<file path="config.mk">
export PLATFORM = ihp-sg13g2
export DESIGN_NAME = elastic_pipe
export DESIGN_NICKNAME = d
export VERILOG_FILES = /design/src/rtl/util_pkg.sv /design/src/rtl/pipe_slot.sv /design/src/rtl/elastic_pipe.sv
export SDC_FILE = /design/constraint.sdc
export NUM_CORES = 1
export LEC_CHECK = 0
export BUFFER_PORTS_ARGS = -buffer_cell sg13g2_buf_2
export CAP_MARGIN = 20
export CORE_ASPECT_RATIO = 2
export CORE_MARGIN = 20
export CORE_UTILIZATION = 55
export DETAILED_ROUTE_END_ITERATION = 16
export PLACE_DENSITY = 0.82
export SLEW_MARGIN = 20
export SYNTH_ARGS = -nofsm -noshare
export SYNTH_HDL_FRONTEND = slang
export SYNTH_SLANG_ARGS = --single-unit
</file>
<file path="constraint.sdc">
create_clock -name clk -period 0.92 [get_ports clk]
set_input_delay 0 -clock clk [delete_from_list [all_inputs] [get_ports clk]]
set_output_delay 0 -clock clk [all_outputs]
set_load 0.005 [all_outputs]
</file>
<file path="src/rtl/util_pkg.sv">
// Shared helpers for the pipeline slice.
// count_w: width of a counter that holds the range 0..n.
package util_pkg;

    function automatic int count_w(input int n);
        return $clog2(n + 1);
    endfunction

endpackage

</file>
<file path="src/rtl/pipe_slot.sv">
// One elastic pipeline stage: a valid bit plus a data register.
// Ports: clk/reset/flush control; adv enables the stage, up_valid/up_data
// come from the previous stage; valid/data are the held contents.
module pipe_slot #(
    parameter int               WIDTH       = 32,
    parameter logic [WIDTH-1:0] RESET_VALUE = '0
) (
    input  logic             clk,
    input  logic             reset,
    input  logic             flush,
    input  logic             adv,
    input  logic             up_valid,
    input  logic [WIDTH-1:0] up_data,
    output logic             valid,
    output logic [WIDTH-1:0] data
);

    // Data only loads under a valid upstream payload, so bubbles
    // passing through leave the data register untouched.
    always_ff @(posedge clk) begin
        if (reset) begin
            valid <= 1'b0;
            data  <= RESET_VALUE;
        end else if (flush) begin
            valid <= 1'b0;
        end else if (adv) begin
            valid <= up_valid;
            if (up_valid) begin
                data <= up_data;
            end
        end
    end

endmodule

</file>
<file path="src/rtl/elastic_pipe.sv">
// Multi-stage valid/ready pipeline register with bubble collapsing and flush.
// Ports: clk, reset, flush; in_valid/in_ready/in_data upstream;
// out_valid/out_ready/out_data downstream; occupancy = valid stage count.
module elastic_pipe
    import util_pkg::*;
#(
    parameter int               WIDTH       = 32,
    parameter int               DEPTH       = 2,
    parameter logic [WIDTH-1:0] RESET_VALUE = '0,
    localparam int              CW          = count_w(DEPTH)
) (
    input  logic             clk,
    input  logic             reset,
    input  logic             flush,
    input  logic             in_valid,
    output logic             in_ready,
    input  logic [WIDTH-1:0] in_data,
    output logic             out_valid,
    input  logic             out_ready,
    output logic [WIDTH-1:0] out_data,
    output logic [CW-1:0]    occupancy
);

    logic [DEPTH:0]   adv;
    logic [DEPTH-1:0] v;
    logic [WIDTH-1:0] d [DEPTH];

    // A stage may advance when it is empty or the stage after it advances;
    // this chain is what lets bubbles collapse under backpressure.
    assign adv[DEPTH] = out_ready;

    for (genvar i = 0; i < DEPTH; i++) begin : g_stage
        logic             up_v;
        logic [WIDTH-1:0] up_d;

        assign adv[i] = !v[i] || adv[i+1];

        if (i == 0) begin : g_head
            assign up_v = in_valid;
            assign up_d = in_data;
        end else begin : g_body
            assign up_v = v[i-1];
            assign up_d = d[i-1];
        end

        pipe_slot #(
            .WIDTH       (WIDTH),
            .RESET_VALUE (RESET_VALUE)
        ) u_slot (
            .clk      (clk),
            .reset    (reset),
            .flush    (flush),
            .adv      (adv[i]),
            .up_valid (up_v),
            .up_data  (up_d),
            .valid    (v[i]),
            .data     (d[i])
        );
    end

    assign in_ready  = adv[0] && !flush;
    assign out_valid = v[DEPTH-1] && !flush;
    assign out_data  = d[DEPTH-1];

    always_comb begin
        occupancy = '0;
        for (int i = 0; i < DEPTH; i++) begin
            occupancy = occupancy + CW'(v[i]);
        end
    end

endmodule

</file>
==> PnR_summary.wiki, run 1 <==
{| class="wikitable"
! Metric !! Value
|-
| Final worst path period need || 1.012 ns
|-
| Largest family of logic cells by synthesized area || simple AND/OR/NAND/NOR gates
|-
| Vias || 3026
|-
| Number of max-slew violations in the final report || 0
|-
| Effective utilization at floorplan || 57.53%
|-
| Post-synth top area share || 55.81%
|-
| Proportion of power drawn by the clock network || 45.1%
|-
| Final setup violation count || 37
|-
| Top routing layer in use || Metal4
|-
| Class of the worst hold path || primary input to flip-flop
|-
| Mux contribution to synthesized area || 10.08%
|-
| Row count || 37
|-
| Setup crit end kind || flip-flop
|-
| Share of layout cells above drive strength 1 || 23.83%
|-
| Vias in the first global route || 2796
|-
| CTS Buf Count || 17
|-
| First-pass GRT wire length || 19530 um
|-
| Maximum clock rate || 987.9 MHz
|-
| WL Metal2 || 8673 um
|-
| HPWL reported at the end of detailed placement || 8453 um
|-
| Chip Height || 185.1 um
|-
| Leakage power summed over all cells || 183.7 nW
|-
| Combinational cell fraction of total power || 6.3%
|-
| DRC violation count after routing || 0
|-
| N_diodes || 0
|-
| Total power density per cell area || 948.2 nW/um^2
|-
| Floorplan Core Area || 10070 sq um
|-
| Most common cell in the netlist || sg13g2_nor2b_1
|-
| Failing checks || fanout limit, setup timing
|-
| Die boundary width || 112.6 um
|-
| First-iteration detailed-routing DRC count || 237
|-
| Maximum clock path buffer count || 2
|-
| Num tapcells || 0
|-
| Cells taking the most area after synthesis || sg13g2_dfrbpq_1 (56%), sg13g2_nor2b_1 (11%), sg13g2_mux2_1 (9.4%), sg13g2_a21oi_1 (5.0%), sg13g2_nand3_1 (5.0%)
|-
| Total Negative Setup Slacks || -1.167 ns
|-
| Pins over their fanout limit || 1
|-
| Clk Tree Root Cell || sg13g2_buf_8
|-
| Detailed-route vias per instance || 5.677
|-
| Unrepaired setup endpoints after global routing || true
|-
| Number of primary I/O pins || 73
|-
| Post-synthesis cell type with the largest combined area || sg13g2_dfrbpq_1
|-
| Sum of Metal4 wire segment lengths after detailed routing || 1301 um
|-
| Area fraction in compound gates after synthesis || 10.02%
|-
| Largest net degree at the start of global routing || 17
|-
| Number of buffer cells added on primary ports || 72
|-
| Wirelength, routed || 14890 um
|-
| Part of the power in registers || 48.7%
|-
| Clock-pin slew reported for the worst setup and hold paths after clock tree synthesis || 0.03 ns
|-
| Number of levels the H-tree was split into || 4
|-
| Result of the run || complete, but fails checks
|-
| Critical path fanouts, max || 8
|-
| CTS tree || built
|-
| Area grow syn2layout || 50.23%
|-
| Overall routing resource usage || 8.898%
|-
| Netlist cell types || 19
|-
| Skew final || 0.004675 ns
|-
| Final antenna-violating net count || 0
|-
| Number of warnings issued by yosys || 1
|-
| Final hold vios || 0
|-
| Total power consumption of the routed design || 0.008253 W
|-
| Worst setup margin || -0.09227 ns
|-
| Flip-flop and latch count after synthesis || 66
|-
| Clock latency on the worst-skew pair || 0.29 ns
|-
| Category of the most critical setup path || flip-flop to flip-flop
|-
| Gate count after technology mapping || 304
|-
| Worst slack at placement || -0.01157 ns
|-
| GRT overflow || 0
|-
| Total standard cell area after synthesis || 5793 sq um
|-
| Area fraction in and, or, nand and nor cells after synthesis || 17.32%
|-
| Antenna violations before repair || 0
|-
| Die Footprint || 20840 sq um
|-
| Commonest cells in the synthesized netlist || sg13g2_nor2b_1 (69), sg13g2_dfrbpq_1 (66), sg13g2_a21oi_1 (32), sg13g2_nand3_1 (32), sg13g2_o21ai_1 (32)
|-
| Max VDD drop || 7.284 mV
|-
| Post-detailed-route wirelength per cell || 27.94 um
|-
| RD Place Congestion || 0.5258
|-
| Number of max-capacitance violations reported || 0
|-
| Routed length on Metal3 || 4918 um
|-
| Sequential fraction of the synthesis area || 55.81%
|-
| Parity-gate share of the synthesized area counting xor and xnor cells || 0.2505%
|-
| Least-Margin Pin Slew || 0.2416 ns
|-
| Data arrival time at the worst-slack endpoint || 1.17 ns
|-
| First drt pass iteration count || 4
|-
| Switch share || 15.96%
|-
| Number of clock sinks seen by CTS || 66
|-
| Max-slew headroom at the worst pin || 90.36%
|-
| Average footprint of a synthesized cell || 19.06 sq um
|-
| Fin crit share || 110.0%
|-
| Critical Path Start Type || flip-flop
|-
| Internal power || 0.006935 W
|-
| Switch Pwr || 0.001318 W
|-
| Worst slack on hold paths || 0.07293 ns
|-
| Post-synth top flop || sg13g2_dfrbpq_1
|-
| Post-Route Utilization || 86.43%
|-
| Post-layout net count || 558
|-
| CP Data Required Time || 1.08 ns
|}
-- layer usage --
layer | global-route usage (%) | vias to the layer above
Metal1 | - | 1478
Metal4 | 0 | 0
Metal2 | 27.44 | 1397
Metal5 | 0 | -
Metal3 | 10.37 | 151
-- sequential cells by signal (all words and copies together), names as in the netlist --
| name | count |
|---|---|
| g_stage.u_slot.valid | 2 |
| g_stage.u_slot.data | 64 |
-- cell type report --
cell class / count / area [sq um]
Clock inverter: 14 / 76.20
Tie cell: 66 / 479.0
Fill cell: 273 / 1366
Multi-Input combinational cell: 207 / 2197
Clock buffer: 17 / 749.3
Sequential cell: 66 / 3237
Timing Repair Buffer: 163 / 1965
-- path summary, 6_finish.rpt --
check                             start                         end  slack [ns]  depth (start not counted)
max             g_stage[1].u_slot.valid   g_stage[0].u_slot.data[9]       -0.09                          4
min                               reset  g_stage[1].u_slot.data[29]        0.07                          3
max reg2reg     g_stage[1].u_slot.valid   g_stage[0].u_slot.data[9]       -0.09                          4
min reg2reg  g_stage[0].u_slot.data[15]  g_stage[1].u_slot.data[15]        0.30                          2
-- cells in the final DEF (no fill, tap or decap), drive strengths merged --
master	Yosys	layout
nand3b	1	1
inv	0	14
buf	30	146
o21ai	32	32
a21oi	32	32
nand2b	2	2
xor2	1	1
dfrbpq	66	66
dlygate4sd3	0	34
and2	2	2
mux2	32	32
nor3	2	2
nor2b	70	70
nand3	32	32
nor2	1	1
tiehi	1	66
-- critical path, cell delays in order, from the launching register on --
cell and delay [ns]:
sg13g2_dfrbpq_2 0.20, sg13g2_nand3b_1 0.17, sg13g2_and2_2 0.21, sg13g2_buf_8 0.12, sg13g2_mux2_1 0.17
-- power by group through the flow --
stage               registers [W]  clock network [W]  logic [W]
CTS                       0.00401            0.00370   0.000452
detailed placement        0.00404                  0   0.000356
floorplan                 0.00403                  0   0.000262
global placement          0.00404                  0   0.000350
finish                    0.00402            0.00372   0.000518
global route              0.00402            0.00385   0.000553
-- cells by family after synthesis --
family	after synthesis
AOI/OAI and AO/OA	64
other	1
xor gates and xnor gates	1
DFF	66
buffers and inverters	30
muxes	32
and+or+nand+nor	110
-- metrics by stage --
stage / instance area (sq um) / instances
after global routing: 8704 / 533
after CTS: 8455 / 527
after floorplan: 6265 / 369
after detailed placement: 7058 / 462
after global placement: 7058 / 462
final: 8704 / 533
-- repair_timing --
item / 4_1_cts / 5_1_grt
pin swaps: 0 / 12
setup buffers: 0 / 7
hold buffers: 34 / 0
resized for setup: 6 / 33
endpoints found under the setup margin: 26 / 60
hold endpoints to repair: 34 / 0
No activity file was read; power rests on OpenSTA's default activity.
==> inputs of run 2 (changes only) <==
--- a/config.mk
+++ b/config.mk
@@ -5,13 +5,14 @@
 export SDC_FILE = /design/constraint.sdc
 export NUM_CORES = 1
 export LEC_CHECK = 0
+export ABC_AREA = 1
 export BUFFER_PORTS_ARGS = -buffer_cell sg13g2_buf_2
-export CAP_MARGIN = 20
+export CAP_MARGIN = 10
 export CORE_ASPECT_RATIO = 2
 export CORE_MARGIN = 20
 export CORE_UTILIZATION = 55
 export DETAILED_ROUTE_END_ITERATION = 16
-export PLACE_DENSITY = 0.82
+export PLACE_DENSITY = 0.81
 export SLEW_MARGIN = 20
 export SYNTH_ARGS = -nofsm -noshare
 export SYNTH_HDL_FRONTEND = slang
==> run 2 against run 1 <==
Compared with the run above:
- the run ends with fanout limit unresolved
- critical path type unchanged
- wire length fell by 15%
- sequential power rose by 2%
- critical endpoint is now g_stage[0].u_slot.data[11]
- largest cell class unchanged
- non-clock buffer count fell by 14
- worst hold slack got worse by 0.066 ns
==> PnR_summary.wiki, run 2 <==
{| class="wikitable"
! Metric !! Value
|-
| Result of the run || complete, but fails checks
|-
| Failing checks || fanout limit
|-
| Worst setup margin || 0.00002465 ns
|-
| Number of max-slew violations in the final report || 0
|-
| Largest net degree at the start of global routing || 17
|-
| Register ranked first by flip-flop count || g_stage.u_slot.data
|-
| Max-slew headroom at the worst pin || 93.28%
|-
| Final setup violation count || 0
|-
| Maximum clock path buffer count || 2
|-
| Row count || 38
|-
| GRT overflow || 0
|-
| Antenna violations before repair || 0
|-
| Vias || 3024
|-
| Post-layout net count || 611
|-
| Maximum clock rate || 1087 MHz
|-
| Total standard cell area after synthesis || 6105 sq um
|-
| Flip-flop count of the largest register, all copies and words added || 64
|-
| CP Data Required Time || 1.08 ns
|-
| Switch Pwr || 0.001371 W
|-
| Final hold vios || 0
|-
| Critical Path Start Type || flip-flop
|-
| Largest registers || g_stage.u_slot.data: 64 flops, g_stage.u_slot.valid: 2 flops
|-
| Clk Tree Root Cell || sg13g2_buf_8
|-
| Pins over their fanout limit || 1
|-
| Clock latency on the worst-skew pair || 0.29 ns
|-
| Detailed-route vias per instance || 5.160
|-
| Floorplan Core Area || 10620 sq um
|-
| Number of warnings issued by yosys || 1
|-
| Most frequent cells in the layout || sg13g2_buf_2 (85), sg13g2_inv_1 (83), sg13g2_dfrbpq_1 (66), sg13g2_tiehi (66)
|-
| Share of layout cells above drive strength 1 || 31.57%
|-
| Sequential fraction of the synthesis area || 52.96%
|-
| Number of buffers inserted by post-CTS setup repair || 0
|-
| Overall routing resource usage || 8.344%
|-
| Number of levels the H-tree was split into || 4
|-
| Unrepaired setup endpoints after global routing || true
|-
| Flip-flop and latch count after synthesis || 66
|-
| Vias in the first global route || 2928
|-
| Number of primary I/O pins || 73
|-
| Gate count after technology mapping || 370
|-
| Category of the most critical setup path || flip-flop to flip-flop
|-
| Number of clock sinks seen by CTS || 66
|-
| Chip Height || 189 um
|-
| RD Place Congestion || 0.5478
|-
| Proportion of power drawn by the clock network || 43.6%
|-
| Data arrival time at the worst-slack endpoint || 1.08 ns
|-
| Max VDD drop || 25.37 mV
|-
| Number of max-capacitance violations reported || 0
|-
| Post-synth top flop || sg13g2_dfrbpq_1
|-
| Skew final || 0.004366 ns
|-
| Final antenna-violating net count || 0
|-
| Number of buffer cells added on primary ports || 72
|-
| Most common cell in the netlist || sg13g2_inv_1
|-
| Post-detailed-route wirelength per cell || 21.52 um
|-
| Fin crit share || 100.0%
|-
| Num tapcells || 0
|-
| Die Footprint || 21640 sq um
|-
| Most common library cell in the layout ignoring fill and taps || sg13g2_buf_2
|-
| Class of the worst hold path || primary input to flip-flop
|-
| HPWL reported at the end of detailed placement || 8980 um
|-
| First-iteration detailed-routing DRC count || 184
|-
| Switch share || 16.25%
|-
| Clock-pin slew reported for the worst setup and hold paths after clock tree synthesis || 0.03 ns
|-
| WL Metal2 || 7776 um
|-
| First-pass GRT wire length || 19480 um
|-
| Setup crit end kind || flip-flop
|-
| Netlist cell types || 20
|-
| Post-synthesis cell type with the largest combined area || sg13g2_dfrbpq_1
|-
| Part of the power in registers || 48.6%
|-
| Least-Margin Pin Slew || 0.1684 ns
|-
| Effective utilization at floorplan || 57.50%
|-
| Final Instance Count excl. Fillers || 586
|-
| Sum of Metal4 wire segment lengths after detailed routing || 437 um
|-
| N_diodes || 0
|-
| Internal power || 0.007068 W
|-
| Wirelength, routed || 12610 um
|-
| DRC violation count after routing || 0
|-
| Worst slack at placement || -0.01172 ns
|-
| Commonest cells in the synthesized netlist || sg13g2_inv_1 (69), sg13g2_dfrbpq_1 (66), sg13g2_nand2_1 (36)
|-
| Post-synth top area share || 52.96%
|-
| CTS Buf Count || 17
|-
| Die boundary width || 114.5 um
|-
| Combinational cell fraction of total power || 7.8%
|-
| Cells taking the most area after synthesis || sg13g2_dfrbpq_1 (53%), sg13g2_nand2b_2 (7.1%), sg13g2_nor2b_2 (6.2%), sg13g2_inv_1 (6.2%), sg13g2_nand4_1 (5.7%)
|-
| Final worst path period need || 0.9200 ns
|-
| Average footprint of a synthesized cell || 16.50 sq um
|-
| Routed length on Metal3 || 4394 um
|-
| Leakage power summed over all cells || 201.9 nW
|-
| CTS tree || built
|-
| Number of placed instances, taps included || 537
|-
| Total power density per cell area || 974.1 nW/um^2
|-
| Area grow syn2layout || 41.90%
|-
| First drt pass iteration count || 4
|-
| Critical path fanouts, max || 4
|}
-- run 2: changes by cell type after synthesis, sizes merged, moves of 30 or more --
| cell | previous run | this run |
|---|---|---|
| nand3 | 32 | 2 |
| nand2b | 2 | 32 |
| nor2b | 70 | 33 |
| inv | 0 | 70 |
| nand2 | 0 | 36 |
| mux2 | 32 | 0 |
| nand4 | 0 | 32 |
-- run 2: through the flow --
step | area, sq um | hold slack [ns] | TNS [ns] | util, % | power [W]
6_report | 8664 | 0.006537 | 0 | 81.60 | 0.008440
5_1_grt | 8664 | 0.01046 | -0.1860 | 81.60 | 0.008668
4_1_cts | 8618 | 0.001093 | 0 | 81.17 | 0.008462
3_5_place_dp | 7492 | 0.1927 | -0.01172 | 70.56 | 0.004709
3_3_place_gp | 7492 | 0.1909 | 0 | 70.56 | 0.004692
2_1_floorplan | 6577 | 0.02494 | 0 | - | 0.004517
-- run 2: timing repair --
action / in CTS / in global routing
endpoints found under the hold margin: 18 / 0
gates cloned: 0 / 0
resized for setup: 2 / 12
pin swaps: 0 / 2
endpoints found under the setup margin: 13 / 57
hold buffers: 18 / 0
-- run 2: path summary, 6_finish.rpt --
check                                                  end  slack (ns)                  startpoint  cells past startpoint
worst max-delay path            g_stage[0].u_slot.data[11]     0.00002     g_stage[1].u_slot.valid                      6
worst min-delay path            g_stage[0].u_slot.data[27]       0.007                 in_data[27]                      5
worst max register to register  g_stage[0].u_slot.data[11]     0.00002     g_stage[1].u_slot.valid                      6
worst min register to register  g_stage[1].u_slot.data[10]        0.28  g_stage[1].u_slot.data[10]                      2
-- run 2: cell families after synthesis --
family                    count (synthesis)  synth area share, %
and+or+nand+nor                         136                24.52
DFF                                      66                52.96
xor gates and xnor gates                  1               0.2377
other                                     1               0.1189
buffers and inverters                    99                12.21
AOI/OAI and AO/OA                        67                9.955
-- run 2: power by group through the flow --
stage	Combinational, W	Clock [W]	Sequential (W)
5_1_grt	0.000717	0.00384	0.00411
3_5_place_dp	0.000582	0	0.00413
3_3_place_gp	0.000568	0	0.00412
2_1_floorplan	0.000399	0	0.00412
6_report	0.000661	0.00368	0.00410
4_1_cts	0.000638	0.00373	0.00410
-- run 2: area by class of cell --
| class | count | area [sq um] |
|---|---|---|
| clock inverters | 14 | 76.20 |
| inverters | 70 | 386.5 |
| repair buffers | 149 | 1609 |
| clock buffers | 17 | 749.3 |
| tie cells | 66 | 479.0 |
| flip-flops and latches | 66 | 3233 |
| fillers | 398 | 1954 |
| multi-input cells | 204 | 2130 |
-- run 2: worst max-delay path, cell delays in order, from the launching register on --
cell	delay, ns
sg13g2_dfrbpq_1	0.19
sg13g2_nand3_1	0.06
sg13g2_nand3_1	0.13
sg13g2_buf_2	0.15
sg13g2_buf_2	0.11
sg13g2_nand2b_1	0.05
sg13g2_nor2b_2	0.11
-- run 2: metal layers --
layer | share of wire [%] | GRT usage, %
Metal2 | 62 | 24.36
Metal3 | 35 | 10.19
Metal5 | 0.0079 | 0
Metal4 | 3.5 | 0.2356
